### config.mk
export PLATFORM = asap7
export DESIGN_NAME = id_ex_stage
export DESIGN_NICKNAME = d
export VERILOG_FILES = /design/src/rtl/id_ex_stage_pkg.sv /design/src/rtl/id_ex_stage_hazard_detect.sv /design/src/rtl/id_ex_stage.sv
export SDC_FILE = /design/constraint.sdc
export NUM_CORES = 1
export LEC_CHECK = 0
export BUFFER_PORTS_ARGS = -buffer_cell BUFx3_ASAP7_75t_R
export CORE_ASPECT_RATIO = 1.4
export CORE_MARGIN = 1
export CORE_UTILIZATION = 47
export CORNER = BC
export DETAILED_ROUTE_END_ITERATION = 16
export HOLD_SLACK_MARGIN = 12.0
export PLACE_DENSITY = 0.81
export SLEW_MARGIN = 0
export SYNTH_ARGS = -nofsm -noshare
export SYNTH_HDL_FRONTEND = slang
export SYNTH_SLANG_ARGS = --single-unit
### constraint.sdc
# times in ps, capacitances in fF
create_clock -name clk -period 270 [get_ports clk]
set_input_delay 27 -clock clk [delete_from_list [all_inputs] [get_ports clk]]
set_output_delay 27 -clock clk [all_outputs]
set_load 0.5 [all_outputs]
### src/rtl/id_ex_stage_pkg.sv
// Shared MIPS32_PPL constants, ALU operation encodings and the ID/EX control bundle.
package mips32_pkg;

  localparam int unsigned DATA_W     = 32;
  localparam int unsigned REG_ADDR_W = 5;
  localparam int unsigned ALUOP_W    = 4;

  typedef enum logic [ALUOP_W-1:0] {
    ALU_ADD  = 4'h0,
    ALU_SUB  = 4'h1,
    ALU_AND  = 4'h2,
    ALU_OR   = 4'h3,
    ALU_XOR  = 4'h4,
    ALU_NOR  = 4'h5,
    ALU_SLT  = 4'h6,
    ALU_SLTU = 4'h7,
    ALU_SLL  = 4'h8,
    ALU_SRL  = 4'h9,
    ALU_SRA  = 4'hA,
    ALU_LUI  = 4'hB
  } alu_op_e;

  typedef struct packed {
    logic reg_wr_en;
    logic mem_rd_en;
    logic mem_wr_en;
    logic mem_to_reg;
    logic alu_src;
  } ctrl_t;

  localparam ctrl_t NOP_CTRL = '0;

endpackage

### src/rtl/id_ex_stage_hazard_detect.sv
// Load-use hazard compare: a valid load in EX whose destination feeds the ID instruction.
module hazard_detect
  import mips32_pkg::*;
#(
  parameter int unsigned ADDR_W = mips32_pkg::REG_ADDR_W
) (
  input  logic              valid_id,
  input  logic              valid_ex,
  input  logic              mem_rd_en_ex,
  input  logic [ADDR_W-1:0] wr_addr_ex,
  input  logic [ADDR_W-1:0] rs_id,
  input  logic [ADDR_W-1:0] rt_id,
  input  logic              uses_rt_id,
  output logic              hazard
);

  logic rs_match;
  logic rt_match;
  logic load_in_ex;

  always_comb begin
    load_in_ex = valid_ex & mem_rd_en_ex & (wr_addr_ex != '0);
    rs_match   = (wr_addr_ex == rs_id);
    rt_match   = uses_rt_id & (wr_addr_ex == rt_id);
    hazard     = valid_id & load_in_ex & (rs_match | rt_match);
  end

endmodule

### src/rtl/id_ex_stage.sv
// ID/EX pipeline register with load-use bubble insertion and IF/ID stall generation.
module id_ex_stage
  import mips32_pkg::*;
#(
  parameter int unsigned DATA_W     = mips32_pkg::DATA_W,
  parameter int unsigned REG_ADDR_W = mips32_pkg::REG_ADDR_W,
  parameter int unsigned ALUOP_W    = mips32_pkg::ALUOP_W
) (
  input  logic                  clk,
  input  logic                  rstb,
  input  logic [REG_ADDR_W-1:0] Rs_ID,
  input  logic [REG_ADDR_W-1:0] Rt_ID,
  input  logic [REG_ADDR_W-1:0] Rd_ID,
  input  logic                  UsesRt_ID,
  input  logic                  RegDst_ID,
  input  logic                  RegWrEn_ID,
  input  logic                  MemRdEn_ID,
  input  logic                  MemWrEn_ID,
  input  logic                  MemToReg_ID,
  input  logic                  ALUSrc_ID,
  input  logic [ALUOP_W-1:0]    ALUOp_ID,
  input  logic [DATA_W-1:0]     OperA_ID,
  input  logic [DATA_W-1:0]     OperB_ID,
  input  logic [DATA_W-1:0]     Imm_ID,
  input  logic [DATA_W-1:0]     PC4_ID,
  input  logic                  Valid_ID,
  input  logic                  Flush,
  output logic [REG_ADDR_W-1:0] RegRs_EX,
  output logic [REG_ADDR_W-1:0] RegRt_EX,
  output logic [REG_ADDR_W-1:0] RegWrAddr_EX,
  output logic                  RegWrEn_EX,
  output logic                  MemRdEn_EX,
  output logic                  MemWrEn_EX,
  output logic                  MemToReg_EX,
  output logic                  ALUSrc_EX,
  output logic [ALUOP_W-1:0]    ALUOp_EX,
  output logic [DATA_W-1:0]     OperA_EX,
  output logic [DATA_W-1:0]     OperB_EX,
  output logic [DATA_W-1:0]     Imm_EX,
  output logic [DATA_W-1:0]     PC4_EX,
  output logic                  Valid_EX,
  output logic                  Stall_IF_ID
);

  ctrl_t                 ctrl_id;
  ctrl_t                 ctrl_q;
  logic [REG_ADDR_W-1:0] wr_addr_id;
  logic                  hazard;
  logic                  load_bubble;

  always_comb begin
    ctrl_id.reg_wr_en  = RegWrEn_ID;
    ctrl_id.mem_rd_en  = MemRdEn_ID;
    ctrl_id.mem_wr_en  = MemWrEn_ID;
    ctrl_id.mem_to_reg = MemToReg_ID;
    ctrl_id.alu_src    = ALUSrc_ID;
    wr_addr_id         = RegDst_ID ? Rd_ID : Rt_ID;
  end

  hazard_detect #(
    .ADDR_W(REG_ADDR_W)
  ) u_hazard_detect (
    .valid_id    (Valid_ID),
    .valid_ex    (Valid_EX),
    .mem_rd_en_ex(ctrl_q.mem_rd_en),
    .wr_addr_ex  (RegWrAddr_EX),
    .rs_id       (Rs_ID),
    .rt_id       (Rt_ID),
    .uses_rt_id  (UsesRt_ID),
    .hazard      (hazard)
  );

  // A redirect discards the ID instruction, so holding IF/ID would be pointless.
  assign load_bubble = Flush | hazard;
  assign Stall_IF_ID = rstb & hazard & ~Flush;

  // Reset, flush and load-use bubble all load the same all-zero NOP state.
  always_ff @(posedge clk) begin
    if (!rstb || load_bubble) begin
      ctrl_q       <= NOP_CTRL;
      ALUOp_EX     <= '0;
      RegRs_EX     <= '0;
      RegRt_EX     <= '0;
      RegWrAddr_EX <= '0;
      OperA_EX     <= '0;
      OperB_EX     <= '0;
      Imm_EX       <= '0;
      PC4_EX       <= '0;
      Valid_EX     <= 1'b0;
    end else begin
      ctrl_q       <= Valid_ID ? ctrl_id : NOP_CTRL;
      ALUOp_EX     <= Valid_ID ? ALUOp_ID : '0;
      RegRs_EX     <= Rs_ID;
      RegRt_EX     <= Rt_ID;
      RegWrAddr_EX <= wr_addr_id;
      OperA_EX     <= OperA_ID;
      OperB_EX     <= OperB_ID;
      Imm_EX       <= Imm_ID;
      PC4_EX       <= PC4_ID;
      Valid_EX     <= Valid_ID;
    end
  end

  assign RegWrEn_EX  = ctrl_q.reg_wr_en;
  assign MemRdEn_EX  = ctrl_q.mem_rd_en;
  assign MemWrEn_EX  = ctrl_q.mem_wr_en;
  assign MemToReg_EX = ctrl_q.mem_to_reg;
  assign ALUSrc_EX   = ctrl_q.alu_src;

endmodule
== Word level (Yosys, flattened, before mapping) ==
Index checks and enable logic that the tools add are counted.
Storage, ports and cells
  register bits after elaboration: 153
  bits in latches: 0
  RAM bits: 0
  ROM bits: 0
  input port bits: 158
  output and inout bits: 154
  logic and storage cells: 32
  memories: 0
Cells by class
  add/subtract/negate cells: 0
  $mul: 0
  div/mod/pow operators: 0
  $lt $le $gt $ge: 0
  eq/ne operators: 2
  shift-type cells: 0
  mux-type cells: 1
  bitwise gates (word level): 11
  reductions and logical operators: 4
Operators by type and width (count)
  $eq A5 B5 Y1: 2
  $and A1 B1 Y1: 7
  $mux W5: 1
  $reduce_bool A5 Y1: 1
  $not A1 Y1: 2
  $or A1 B1 Y1: 2
  $reduce_or A2 Y1: 1
  $logic_not A1 Y1: 1
  $logic_or A1 B1 Y1: 1

== Depth between registers and ports, before layout ==
Gate-level depths: netlist of the first run.
  depth in word-level cells: 7
  gate-level depth with buffers: 7

== Cells and area by module ==
A second synthesis of the first run with hierarchy kept.
Second synthesis, totals
  cells, all modules: 522
  area, all modules: 73.410 um2
Modules (own cells, without submodules)
  id_ex_stage: times used 1, cells an instance 506, area each 71.121 um2, sequential area each 44.615 um2
  hazard_detect: times used 1, cells an instance 16, area each 2.289 um2, sequential area each 0.000 um2

== Worst setup path after synthesis of the first run ==
Ideal clock, no wire load.
  path type: reg2out
  from: register RegWrAddr_EX[4]
  to: output port Stall_IF_ID
  data arrival time: 172.5 ps
  required time: 243.0 ps
  setup slack: 70.5 ps
  cell stages (with the launch flop): 7
  buffers on the path: 3
  cell sequence: DFFHQNx1 > AND5x1 > OR4x1 > BUFx3 > BUFx2 > BUFx2 > NOR3x1
Between the ends
  cells in the longest elaborated chain, start to end: 6
  elaborated cells between the ends (all ways): 10
Ends and longest elaborated chain
  from (decl): line id_ex_stage.sv:30  | output logic [REG_ADDR_W-1:0] RegWrAddr_EX,
  from (signal assigned): line id_ex_stage.sv:95  | RegWrAddr_EX <= wr_addr_id;
  $eq A5 B5 Y1 / $reduce_bool A5 Y1 (equally long branches): line id_ex_stage_hazard_detect.sv:24, id_ex_stage_hazard_detect.sv:22
  $and A1 B1 Y1 (on tied branches): line id_ex_stage_hazard_detect.sv:24, id_ex_stage_hazard_detect.sv:22
  $or A1 B1 Y1 / $and A1 B1 Y1 (equally long branches): line id_ex_stage_hazard_detect.sv:25  | hazard = valid_id & load_in_ex & (rs_match | rt_match);
  $and A1 B1 Y1 (*): line id_ex_stage_hazard_detect.sv:25
  $and A1 B1 Y1 (*) (2 in a row): line id_ex_stage.sv:75  | assign Stall_IF_ID = rstb & hazard & ~Flush;
  to (decl): line id_ex_stage.sv:42  | output logic Stall_IF_ID
Mark *: on every way between the ends. The rest lies on a longest branch, timed or not.

== Worst setup path in the final report of the first run ==
  from: register RegWrAddr_EX[3]
  to: output port Stall_IF_ID
The elaborated chain is that of the path after synthesis.

==> out/summary.md, run 1 <==
• status: complete, but fails checks
• failing checks: negative hold slack
• required time at the worst-slack endpoint: 243 ps
• overall die area: 223.3 µm²
• CP endpoint kind: output pin
• NumNets Final: 1,437
• final antenna diode count: 0
• sequential share of power: 41.6%
• total power density per cell area: 14,970 mW/mm²
• synthesized cell area: 78.46 µm²
• TritonCTS clock tree: built
• overflow left after global routing: 0
• Clock Root Buffer: BUFx4_ASAP7_75t_R
• max_slew headroom: 65.94%
• clock-pin transition on the worst setup and hold timing paths: 17 ps
• worst endpoint data arrival time: 241 ps
• number of buffer cells added on primary ports: 311
• IO Pins: 312
• Global Route Usage Sum: 11.75%
• H-tree depth: 4
• power consumption: 0.002164 W
• P_sw: 0.0005440 W
• cell types occupying the most area after synthesis: DFFHQNx1_ASAP7_75t_R, OA211x2_ASAP7_75t_R, INVx1_ASAP7_75t_R
• final worst path period need: 267.5 ps
• Worst Tran Pin Value: 109.0 ps
• average footprint of a synthesized cell: 0.1421 µm²
• setup-violating endpoint count in the final report: 0
• global placer's final weighted congestion: 0.5587
• initial standard-cell utilization of the core: 47.81%
• switching share of total power: 25.14%
• floorplan die width: 12.92 µm
• total of max-cap violations: 0
• Syn Inst Count: 552
• compound-gate portion of the synthesized area: 23.56%
• Post-Synthesis Net Count: 710
• vertical die dimension: 17.29 µm
• number of design-rule violations left by the first detailed-router iteration: 230
• TritonRoute pass-1 iters: 4
• post-synthesis sequential area ratio: 56.87%
• Max IR drop VDD: 10.38 mV
• Filler Cell Count: 543
• routed wire length: 3076 µm
• Post-DP HPWL: 1425 µm
• number of distinct library cell variants in the gate-level netlist after synthesis: 19
• proportion of netlist area held by the largest area contributor: 56.87%
• Layout area overhead: 84.28%
• mean number of vias per cell: 6.132
• clock latency at the later pin of the worst-skew pair: 63 ps
• proportion of layout cells with a drive suffix above 1: 74.30%
• count of state elements after synthesis: 153
• largest area contributor in the synthesized netlist: DFFHQNx1_ASAP7_75t_R
• fraction of synthesized cell area in xor and xnor cells: 1.747%
• part of the total power dissipated in combinational logic: 16.7%
• Clk pwr share: 41.7%
• P_leak: 93.95 nW
• number of placement rows: 56
• area of all sequential standard cells: 44.67 µm²
• area of combinational cells with multiple inputs: 22.15 µm²
• fraction of the cycle the final worst path needs: 99.08%
• clock net sink count: 153
• number of buffers created by CTS: 17
• DRC violations left: 0
• clk buf depth: 2
• wire length of the first global-routing pass: 3340 µm
• Worst Hold Slack: -12.31 ps
• path type of the worst setup path: flop to output pin
• startpoint type of the worst setup path: flop
• Final Hold Viols: 8
• Std-Cell Core Area: 164.1 µm²
• average wire per standard cell: 2.191 µm
• Layout Skew: 5.095 ps
• instance area at placement: 104.9 µm²
• end-of-flow core utilization: 88.10%
• internal portion of total power: 0.001620 W
• count of warnings emitted by yosys: 1
• final instance area: 144.6 µm²
• number of global-route vias before repair: 6,823
• FF-to-FF setup slack: 25 ps
• timing-limited maximum frequency: 3738 MHz
• number of nets with antenna violations after routing: 0
• pin count of the biggest net entering global routing: 83
• dominant combinational cell family by area after synthesis: compound AO/OA/AOI/OAI gates
• number of vias in the routed layout: 8,610
• type of the tightest min-delay check: input pin to flop
• max-slew violations: 0
• area fraction in and, or, nand and nor cells after synthesis: 2.676%
• largest driver fanout on the critical path: 21
• adder-cell area share of the yosys netlist: 0%
-- through the flow --
| step | TNS [ps] | std cells | worst slack, ps |
|---|---|---|---|
| 4_1_cts | 0 | 1159 | 2.200 |
| 6_report | 0 | 1404 | 2.495 |
| 3_5_place_dp | 0 | 932 | 61.31 |
| 5_1_grt | -1.644 | 1404 | -1.644 |
| 2_1_floorplan | 0 | 552 | 70.52 |
| 3_3_place_gp | 0 | 932 | 63.72 |
-- cells in the mapped netlist --
master,number
AND2x2_ASAP7_75t_R,7
AND3x1_ASAP7_75t_R,9
AND5x1_ASAP7_75t_R,1
AO21x1_ASAP7_75t_R,6
BUFx12f_ASAP7_75t_R,6
BUFx2_ASAP7_75t_R,42
BUFx3_ASAP7_75t_R,1
BUFx6f_ASAP7_75t_R,2
DFFHQNx1_ASAP7_75t_R,153
INVx1_ASAP7_75t_R,157
NAND2x1_ASAP7_75t_R,1
NOR3x1_ASAP7_75t_R,1
OA211x2_ASAP7_75t_R,144
OA21x2_ASAP7_75t_R,10
OAI22x1_ASAP7_75t_R,1
OR4x1_ASAP7_75t_R,1
OR5x1_ASAP7_75t_R,2
XNOR2x1_ASAP7_75t_R,6
XNOR2x2_ASAP7_75t_R,2
-- worst max-delay path, stage by stage, from the launching register on --
cell	delay (ps)
DFFHQNx2_ASAP7_75t_R	53
AND5x2_ASAP7_75t_R	28
OR4x2_ASAP7_75t_R	42
BUFx16f_ASAP7_75t_R	21
NOR3x1_ASAP7_75t_R	14
BUFx3_ASAP7_75t_R	14
-- power by group through the flow --
stage / Combinational [W] / Sequential (W) / Clock [W]
after global placement: 0.000215 / 0.000924 / 0
final: 0.000362 / 0.000900 / 0.000903
after floorplan: 0.0000999 / 0.000923 / 0
after detailed placement: 0.000217 / 0.000924 / 0
after CTS: 0.000274 / 0.000899 / 0.000892
after global routing: 0.000372 / 0.000901 / 0.000925
-- placed cells by master (no fill, tap or decap), drive strengths merged, types with 2 or more instances in the layout --
cell     Yosys  final
AO21         6      6
CKINVDC      0      4
OA211      144    144
OR5          2      2
AND3         9      9
INV        157    165
XNOR2        8      8
DFFHQN     153    153
BUF         51    779
OA21        10     10
AND2         7      7
-- logic make-up (layout without fill, tap and decap cells) --
group                     count (synthesis)  in the layout
buffers and inverters                   208            948
AOI/OAI and AO/OA                       161            161
DFF                                     153            153
and+or+nand+nor                          22             22
xor gates and xnor gates                  8              8
-- state kept, by name, indices dropped and copies added, names as in the netlist --
signal        flops
Valid_EX          1
MemToReg_EX       1
Imm_EX           32
PC4_EX           32
RegWrEn_EX        1
OperB_EX         32
RegRt_EX          5
ALUSrc_EX         1
RegWrAddr_EX      5
RegRs_EX          5
MemRdEn_EX        1
MemWrEn_EX        1
OperA_EX         32
ALUOp_EX          4
-- final timing paths --
path,from,endpoint,depth (start not counted)
min reg2reg,MemRdEn_EX,PC4_EX[5],4
max reg2reg,RegWrAddr_EX[1],OperA_EX[28],7
min,Rt_ID[2],RegRt_EX[2],2
max,RegWrAddr_EX[3],Stall_IF_ID,5
-- final cells by class --
| type | count | area share, % |
|---|---|---|
| Timing Repair Buffer | 759 | 42.24 |
| Multi-Input combinational cell | 191 | 15.32 |
| Clock buffer | 20 | 2.955 |
| Inverter | 157 | 4.750 |
| Sequential cell | 153 | 30.90 |
| Clock inverter | 12 | 1.573 |
| Tap cell | 112 | 2.259 |
-- what timing repair did --
action	4_1_cts	5_1_grt
gates resized for setup	8	4
pin swaps	0	4
cloned	0	4
setup buffers	1	6
hold buffers	194	235
hold endpoints to repair	153	90
endpoints found under the setup margin	1	1
-- metal layers --
metal | wire, µm | vias to the layer above | track usage (%) | part of all wire (%)
M7 | 0 | - | 0 | 0
M6 | 0 | 0 | 0 | 0
M5 | 221 | 0 | 6.478 | 7.2
M4 | 360 | 209 | 6.402 | 12
M3 | 1665 | 809 | 24.41 | 54
M2 | 827 | 4362 | 20.38 | 27
M1 | - | 3230 | - | -
(Power assumes the default switching activity.)
==> run 2: changes to the inputs <==
- CORE_UTILIZATION: 47 -> 46
- SYNTH_HIERARCHICAL: unset -> 1
- SYNTH_MINIMUM_KEEP_SIZE: unset -> 0
==> run 2 against run 1 <==
Compared with the run above: the flow still finishes with violations (negative hold slack); flip-flop and latch count unchanged; worst hold slack worse by 5.7 ps; die area down 3.8%; setup slack better by 7.3 ps; maximum frequency up 2.8%; synthesized area down 6.4%; non-clock buffer count down 18; core utilization down 0.67 points; cell count down 2.2%; global-route usage up 0.26 points; sequential share of layout area up 1.4 points; largest cell class unchanged.
==> out/summary.md, run 2 <==
• final total negative setup slack: 0 ps
• P_leak: 91.45 nW
• Post-DP HPWL: 1391 µm
• max_slew headroom: 69.09%
• status: complete, but fails checks
• post-CTS repair timing setup buffer count: 0
• Std-Cell Core Area: 158.0 µm²
• total of max-cap violations: 0
• setup repair after global routing missed its margin: false
• Clock Root Buffer: BUFx4_ASAP7_75t_R
• clock net sink count: 153
• clk buf depth: 2
• CP endpoint kind: output pin
• max-slew violations: 0
• vertical die dimension: 16.95 µm
• clock-pin transition on the worst setup and hold timing paths: 13 ps
• number of distinct library cell variants in the gate-level netlist after synthesis: 19
• timing-limited maximum frequency: 3843 MHz
• adder-cell area share of the yosys netlist: 0%
• average wire per standard cell: 1.992 µm
• clock latency at the later pin of the worst-skew pair: 64 ps
• required time at the worst-slack endpoint: 243 ps
• number of design-rule violations left by the first detailed-router iteration: 128
• Critical Path Slowest Stage Cell: DFFHQNx1_ASAP7_75t_R
• most frequent standard cell in the layout excluding fill and tap cells: BUFx2_ASAP7_75t_R
• type of the tightest min-delay check: input pin to flop
• largest driver fanout on the critical path: 4
• pin count of the biggest net entering global routing: 44
• path type of the worst setup path: flop to output pin
• Post-Place Worst Slack: 43.39 ps
• most frequent cells in the layout: BUFx2_ASAP7_75t_R, BUFx3_ASAP7_75t_R, INVx1_ASAP7_75t_R, DFFHQNx1_ASAP7_75t_R, AND3x1_ASAP7_75t_R
• Worst Hold Slack: -18.03 ps
• post-cts gate resize count: 0
• Global Route Usage Sum: 12.01%
• number of placement rows: 55
• delay of the slowest critical-path stage: 38 ps
• floorplan die width: 12.68 µm
• routed wire length: 2735 µm
• area fraction in and, or, nand and nor cells after synthesis: 21.77%
• number of buffers created by CTS: 17
• global placer's final weighted congestion: 0.5728
• overflow left after global routing: 0
• initial standard-cell utilization of the core: 46.47%
• number of nets with antenna violations after routing: 0
• failing checks: negative hold slack
• primary flip-flop cell chosen by synthesis mapping: DFFHQNx1_ASAP7_75t_R
• post-synthesis sequential area ratio: 60.77%
• fraction of the cycle the final worst path needs: 96.37%
• compound-gate portion of the synthesized area: 0.7349%
• count of warnings emitted by yosys: 33
• Layout Skew: 6.510 ps
• final worst path period need: 260.2 ps
• setup-violating endpoint count in the final report: 0
• R2R depth: 9
• proportion of netlist area held by the largest area contributor: 60.77%
• worst endpoint data arrival time: 233 ps
• Min-Delay Path Depth: 2
• worst path cell trace: INVx1 -> XNOR2x1 -> AND4x1 -> AND3x1 -> OA21x2 -> AND3x1 -> BUFx3
• Syn Inst Count: 522
• IO Pins: 312
• count of state elements after synthesis: 153
• Max IR drop VDD: 10.98 mV
• Filler Cell Count: 508
• share of flip-flops with an asynchronous set or reset: 0%
• Final WS setup: 9.791 ps
• FF-to-FF setup slack: 12 ps
• number of buffer cells added on primary ports: 311
• wire length of the first global-routing pass: 3207 µm
• Worst Tran Pin Value: 98.91 ps
• NumNets Final: 1,408
• commonest cells in the synthesized netlist: INVx1_ASAP7_75t_R, DFFHQNx1_ASAP7_75t_R, AND3x1_ASAP7_75t_R
• mean number of vias per cell: 5.605
• H-tree depth: 4
• largest area contributor in the synthesized netlist: DFFHQNx1_ASAP7_75t_R
• DRC violations left: 0
• total power density per cell area: 16,080 mW/mm²
• startpoint type of the worst setup path: flop
• overall die area: 214.8 µm²
• dominant combinational cell family by area after synthesis: simple AND/OR/NAND/NOR gates
• Post-Synthesis Net Count: 680
• TritonRoute pass-1 iters: 4
• number of vias in the routed layout: 7,696
• Final Hold Viols: 7
• average footprint of a synthesized cell: 0.1406 µm²
• synthesized cell area: 73.41 µm²
• cell types occupying the most area after synthesis: DFFHQNx1_ASAP7_75t_R, AND3x1_ASAP7_75t_R, INVx1_ASAP7_75t_R
• proportion of layout cells with a drive suffix above 1: 65.00%
• fraction of synthesized cell area in xor and xnor cells: 2.264%
• number of global-route vias before repair: 6,340
• final antenna diode count: 0
• end-of-flow core utilization: 87.43%
• Layout area overhead: 88.14%
• number of hold buffers added after cts: 192
• TritonCTS clock tree: built
• leading cell type by number of instances after synthesis: INVx1_ASAP7_75t_R
• cell occurring most often along the worst timing path: AND3x1_ASAP7_75t_R
-- run 2: power breakdown --
part	total, W	internal (W)	switching, W	leakage [nW]
Sequential	0.000898	0.000886	0.0000112	24.9
Combinational	0.000356	0.000234	0.000122	60.7
Clock	0.000967	0.000586	0.000381	5.83
-- run 2: final cells by class --
cell class	instances	area [µm²]	share of cell area [%]
Inverter	155	6.780	4.909
Clock inverter	8	1.006	0.7284
Sequential cell	153	44.61	32.30
Tap cell	110	3.208	2.322
Timing Repair Buffer	741	58.95	42.68
Clock buffer	24	5.380	3.895
Multi-Input combinational cell	182	18.18	13.16
-- run 2: kinds of logic after synthesis --
| family | count (synthesis) |
|---|---|
| compound gates | 6 |
| buf+inv | 187 |
| simple gates | 166 |
| xor+xnor | 10 |
| flops | 153 |
-- run 2: critical path, delay by kind of cell (launching register included) --
kind	cells	cell delay [ps]
AO/OA/AOI/OAI	1	19
AND/OR/NAND/NOR	3	60
XOR/XNOR	1	21
buffers and inverters	2	33
flip-flops	1	38
-- run 2: metrics by stage --
stage,area [µm²],std cells,power (W),hold WS (ps)
finish,138.1,1373,0.002220,-18.03
global route,138.1,1373,0.002257,-21.11
CTS,121.3,1142,0.002129,-26.62
detailed placement,100.9,918,0.001142,38.22
global placement,100.9,918,0.001140,38.07
floorplan,73.41,522,0.001023,26.46
-- run 2: metal layers --
| metal | vias to the layer above | GRT usage (%) | wire length (µm) |
|---|---|---|---|
| M1 | 2999 | - | - |
| M2 | 3822 | 20.11 | 771 |
| M3 | 726 | 25.67 | 1448 |
| M4 | 149 | 7.933 | 381 |
| M5 | 0 | 5.143 | 133 |
| M6 | 0 | 0 | 0 |
| M7 | - | 0 | 0 |
-- run 2: path summary, 6_finish.rpt --
path                    from           end
max          RegWrAddr_EX[0]   Stall_IF_ID
min             OperA_ID[13]  OperA_EX[13]
min reg2reg         Valid_EX  OperA_EX[31]
max reg2reg  RegWrAddr_EX[0]   OperB_EX[9]
==> run 3: changes to the inputs <==
- CORE_ASPECT_RATIO: 1.4 -> 2
- CORE_MARGIN: 1 -> 2
- CORE_UTILIZATION: 46 -> 50
- PLACE_DENSITY: 0.81 -> 0.87
- clock period: 270 -> 310 ps (I/O delays scaled with it)
==> run 3 against run 2 <==
Compared with the run above: the run still ends with negative hold slack unresolved; non-clock buffer count is 4 higher; global-route usage is 0.19 points higher; flip-flop and latch count did not move; via count up 12%; largest cell class unchanged; routed wire length rose by 38%; worst hold slack improved by 3.1 ps.
==> out/summary.md, run 3 (synthesis results as in run 2) <==
• Clock Root Buffer: BUFx4_ASAP7_75t_R
• startpoint type of the worst setup path: flop
• DRC violations left: 0
• number of nets with antenna violations after routing: 0
• overflow left after global routing: 0
• number of global-route vias before repair: 6,778
• Max IR drop VDD: 6.959 mV
• R2R depth: 9
• IO Pins: 312
• max-slew violations: 0
• most frequent standard cell in the layout excluding fill and tap cells: BUFx2_ASAP7_75t_R
• Filler Cell Count: 144
• clock latency at the later pin of the worst-skew pair: 62 ps
• power consumption: 0.002004 W
• CP endpoint kind: flop
• internal portion of total power: 0.001555 W
• status: complete, but fails checks
• path type of the worst setup path: flop to flop
• Post-DP HPWL: 1832 µm
• delay of the slowest critical-path stage: 40 ps
• Final WS setup: 23.87 ps
• Clk pwr share: 44.8%
• TritonRoute pass-1 iters: 4
• worst path cell trace: INVx1 -> XNOR2x1 -> AND4x1 -> AND3x1 -> OA21x2 -> NOR2x2 -> BUFx3 -> AND3x4 -> BUFx2
• Std-Cell Core Area: 141.9 µm²
• startpoint of the worst register-to-register path: RegWrAddr_EX[4]
• clk buf depth: 2
• clock net sink count: 153
• path length in cells of the critical path: 9
• wire length of the first global-routing pass: 3990 µm
• Worst Hold Slack: -14.97 ps
• final instance area: 138.8 µm²
• routed wire length on M4: 591 µm
• overall die area: 265.6 µm²
• TritonCTS clock tree: built
• Final Instance Count excl. Fillers: 1,391
• FF-to-FF setup slack: 24 ps
• total length of routed M3 wires: 1890 µm
• end point of the critical path: OperA_EX[21]
• pin count of the biggest net entering global routing: 63
• Worst Tran Pin Value: 93.12 ps
• global placer's final weighted congestion: 0.5816
• setup-violating endpoint count in the final report: 0
• worst endpoint data arrival time: 342 ps
• instance area at placement: 101.0 µm²
• final total negative setup slack: 0 ps
• Post-Place Worst Slack: 68.70 ps
• total placed cells including tap cells: 930
• vertical die dimension: 21.13 µm
• sequential share of power: 39.1%
• total of max-cap violations: 0
• Layout area overhead: 89.14%
• family with the most delay on the worst path: simple AND/OR/NAND/NOR gates
• H-tree depth: 4
• number of design-rule violations left by the first detailed-router iteration: 229
• switching share of total power: 22.43%
• largest driver fanout on the critical path: 36
• required time at the worst-slack endpoint: 366 ps
• mean number of vias per cell: 6.195
• Layout Skew: 4.230 ps
• timing-limited maximum frequency: 3495 MHz
• most frequent cells in the layout: BUFx2_ASAP7_75t_R, BUFx3_ASAP7_75t_R, INVx1_ASAP7_75t_R, DFFHQNx1_ASAP7_75t_R, AND3x1_ASAP7_75t_R
• final antenna diode count: 0
• capturing point of the worst reg2reg path: OperA_EX[21]
• setup repair after global routing missed its margin: false
• max_slew headroom: 70.90%
• part of the total power dissipated in combinational logic: 16.1%
• Final Hold Viols: 5
• final worst path period need: 286.1 ps
• number of buffers created by CTS: 17
• Global Route Usage Sum: 12.20%
• Bufs and invs on worst path: 3
• proportion of layout cells with a drive suffix above 1: 65.11%
• floorplan die width: 12.57 µm
• routed wire length: 3773 µm
• P_leak: 91.89 nW
• failing checks: negative hold slack
• number of vias in the routed layout: 8,617
• number of buffer cells added on primary ports: 311
• NumNets Final: 1,412
• Critical Path Slowest Stage Cell: BUFx3_ASAP7_75t_R
• P_sw: 0.0004495 W
• area of combinational cells with multiple inputs: 18.18 µm²
• initial standard-cell utilization of the core: 51.73%
• clock-pin transition on the worst setup and hold timing paths: 13 ps
• average wire per standard cell: 2.712 µm
• total power density per cell area: 14,440 mW/mm²
• M2 wire length: 990 µm
• area of all sequential standard cells: 44.61 µm²
• fraction of the cycle the final worst path needs: 92.30%
• number of placement rows: 62
• type of the tightest min-delay check: input pin to flop
• source of the critical timing path: RegWrAddr_EX[4]
run 3: changes by cell type in the layout (fill, tap and decap cells not counted), sizes merged:
cell,previous run,this run
BUF,765,773
INV,162,159
CKINVDC,1,0
run 3: layout make-up:
cell class                      instances  share of cell area [%]
Timing Repair Buffer                  745                   42.52
Sequential cell                       153                   32.13
Multi-Input combinational cell        182                   13.09
Inverter                              155                   4.883
Clock buffer                           28                   4.526
Tap cell                              124                   2.604
Clock inverter                          4                  0.2415
run 3: per-layer routing:
layer	vias to the layer above	track usage [%]
M1	3005	-
M2	4313	19.05
M3	1067	25.63
M4	230	8.939
M5	2	6.146
M6	0	0
M7	-	0
run 3: worst min path at each step:
stage	from	end	slack, ps	depth (start not counted)
after floorplan	Rt_ID[0]	RegRt_EX[0]	30	1
after global placement	PC4_ID[1]	PC4_EX[1]	42	2
after detailed placement	PC4_ID[16]	PC4_EX[16]	42	2
after CTS	Imm_ID[20]	Imm_EX[20]	-22	2
after global routing	OperA_ID[12]	OperA_EX[12]	-18	2
final	OperA_ID[12]	OperA_EX[12]	-15	2
run 3: stage by stage:
step | hold WS, ps | utilization [%]
global placement | 42.08 | 71.13
CTS | -22.39 | 85.81
floorplan | 30.46 | -
finish | -14.97 | 97.83
detailed placement | 42.30 | 71.13
global route | -17.50 | 97.83
run 3: timing repair:
action	in CTS	in global routing
resized for setup	0	0
hold buffers	195	234
endpoints found under the hold margin	153	88
setup buffers	0	0
setup endpoints to repair	0	0
run 3: power by group through the flow:
stage                logic, W  clock network (W)  registers, W
finish               0.000322           0.000898      0.000785
global route         0.000329           0.000911      0.000785
CTS                  0.000244           0.000878      0.000782
detailed placement   0.000194                  0      0.000804
global placement     0.000190                  0      0.000803
floorplan           0.0000884                  0      0.000802
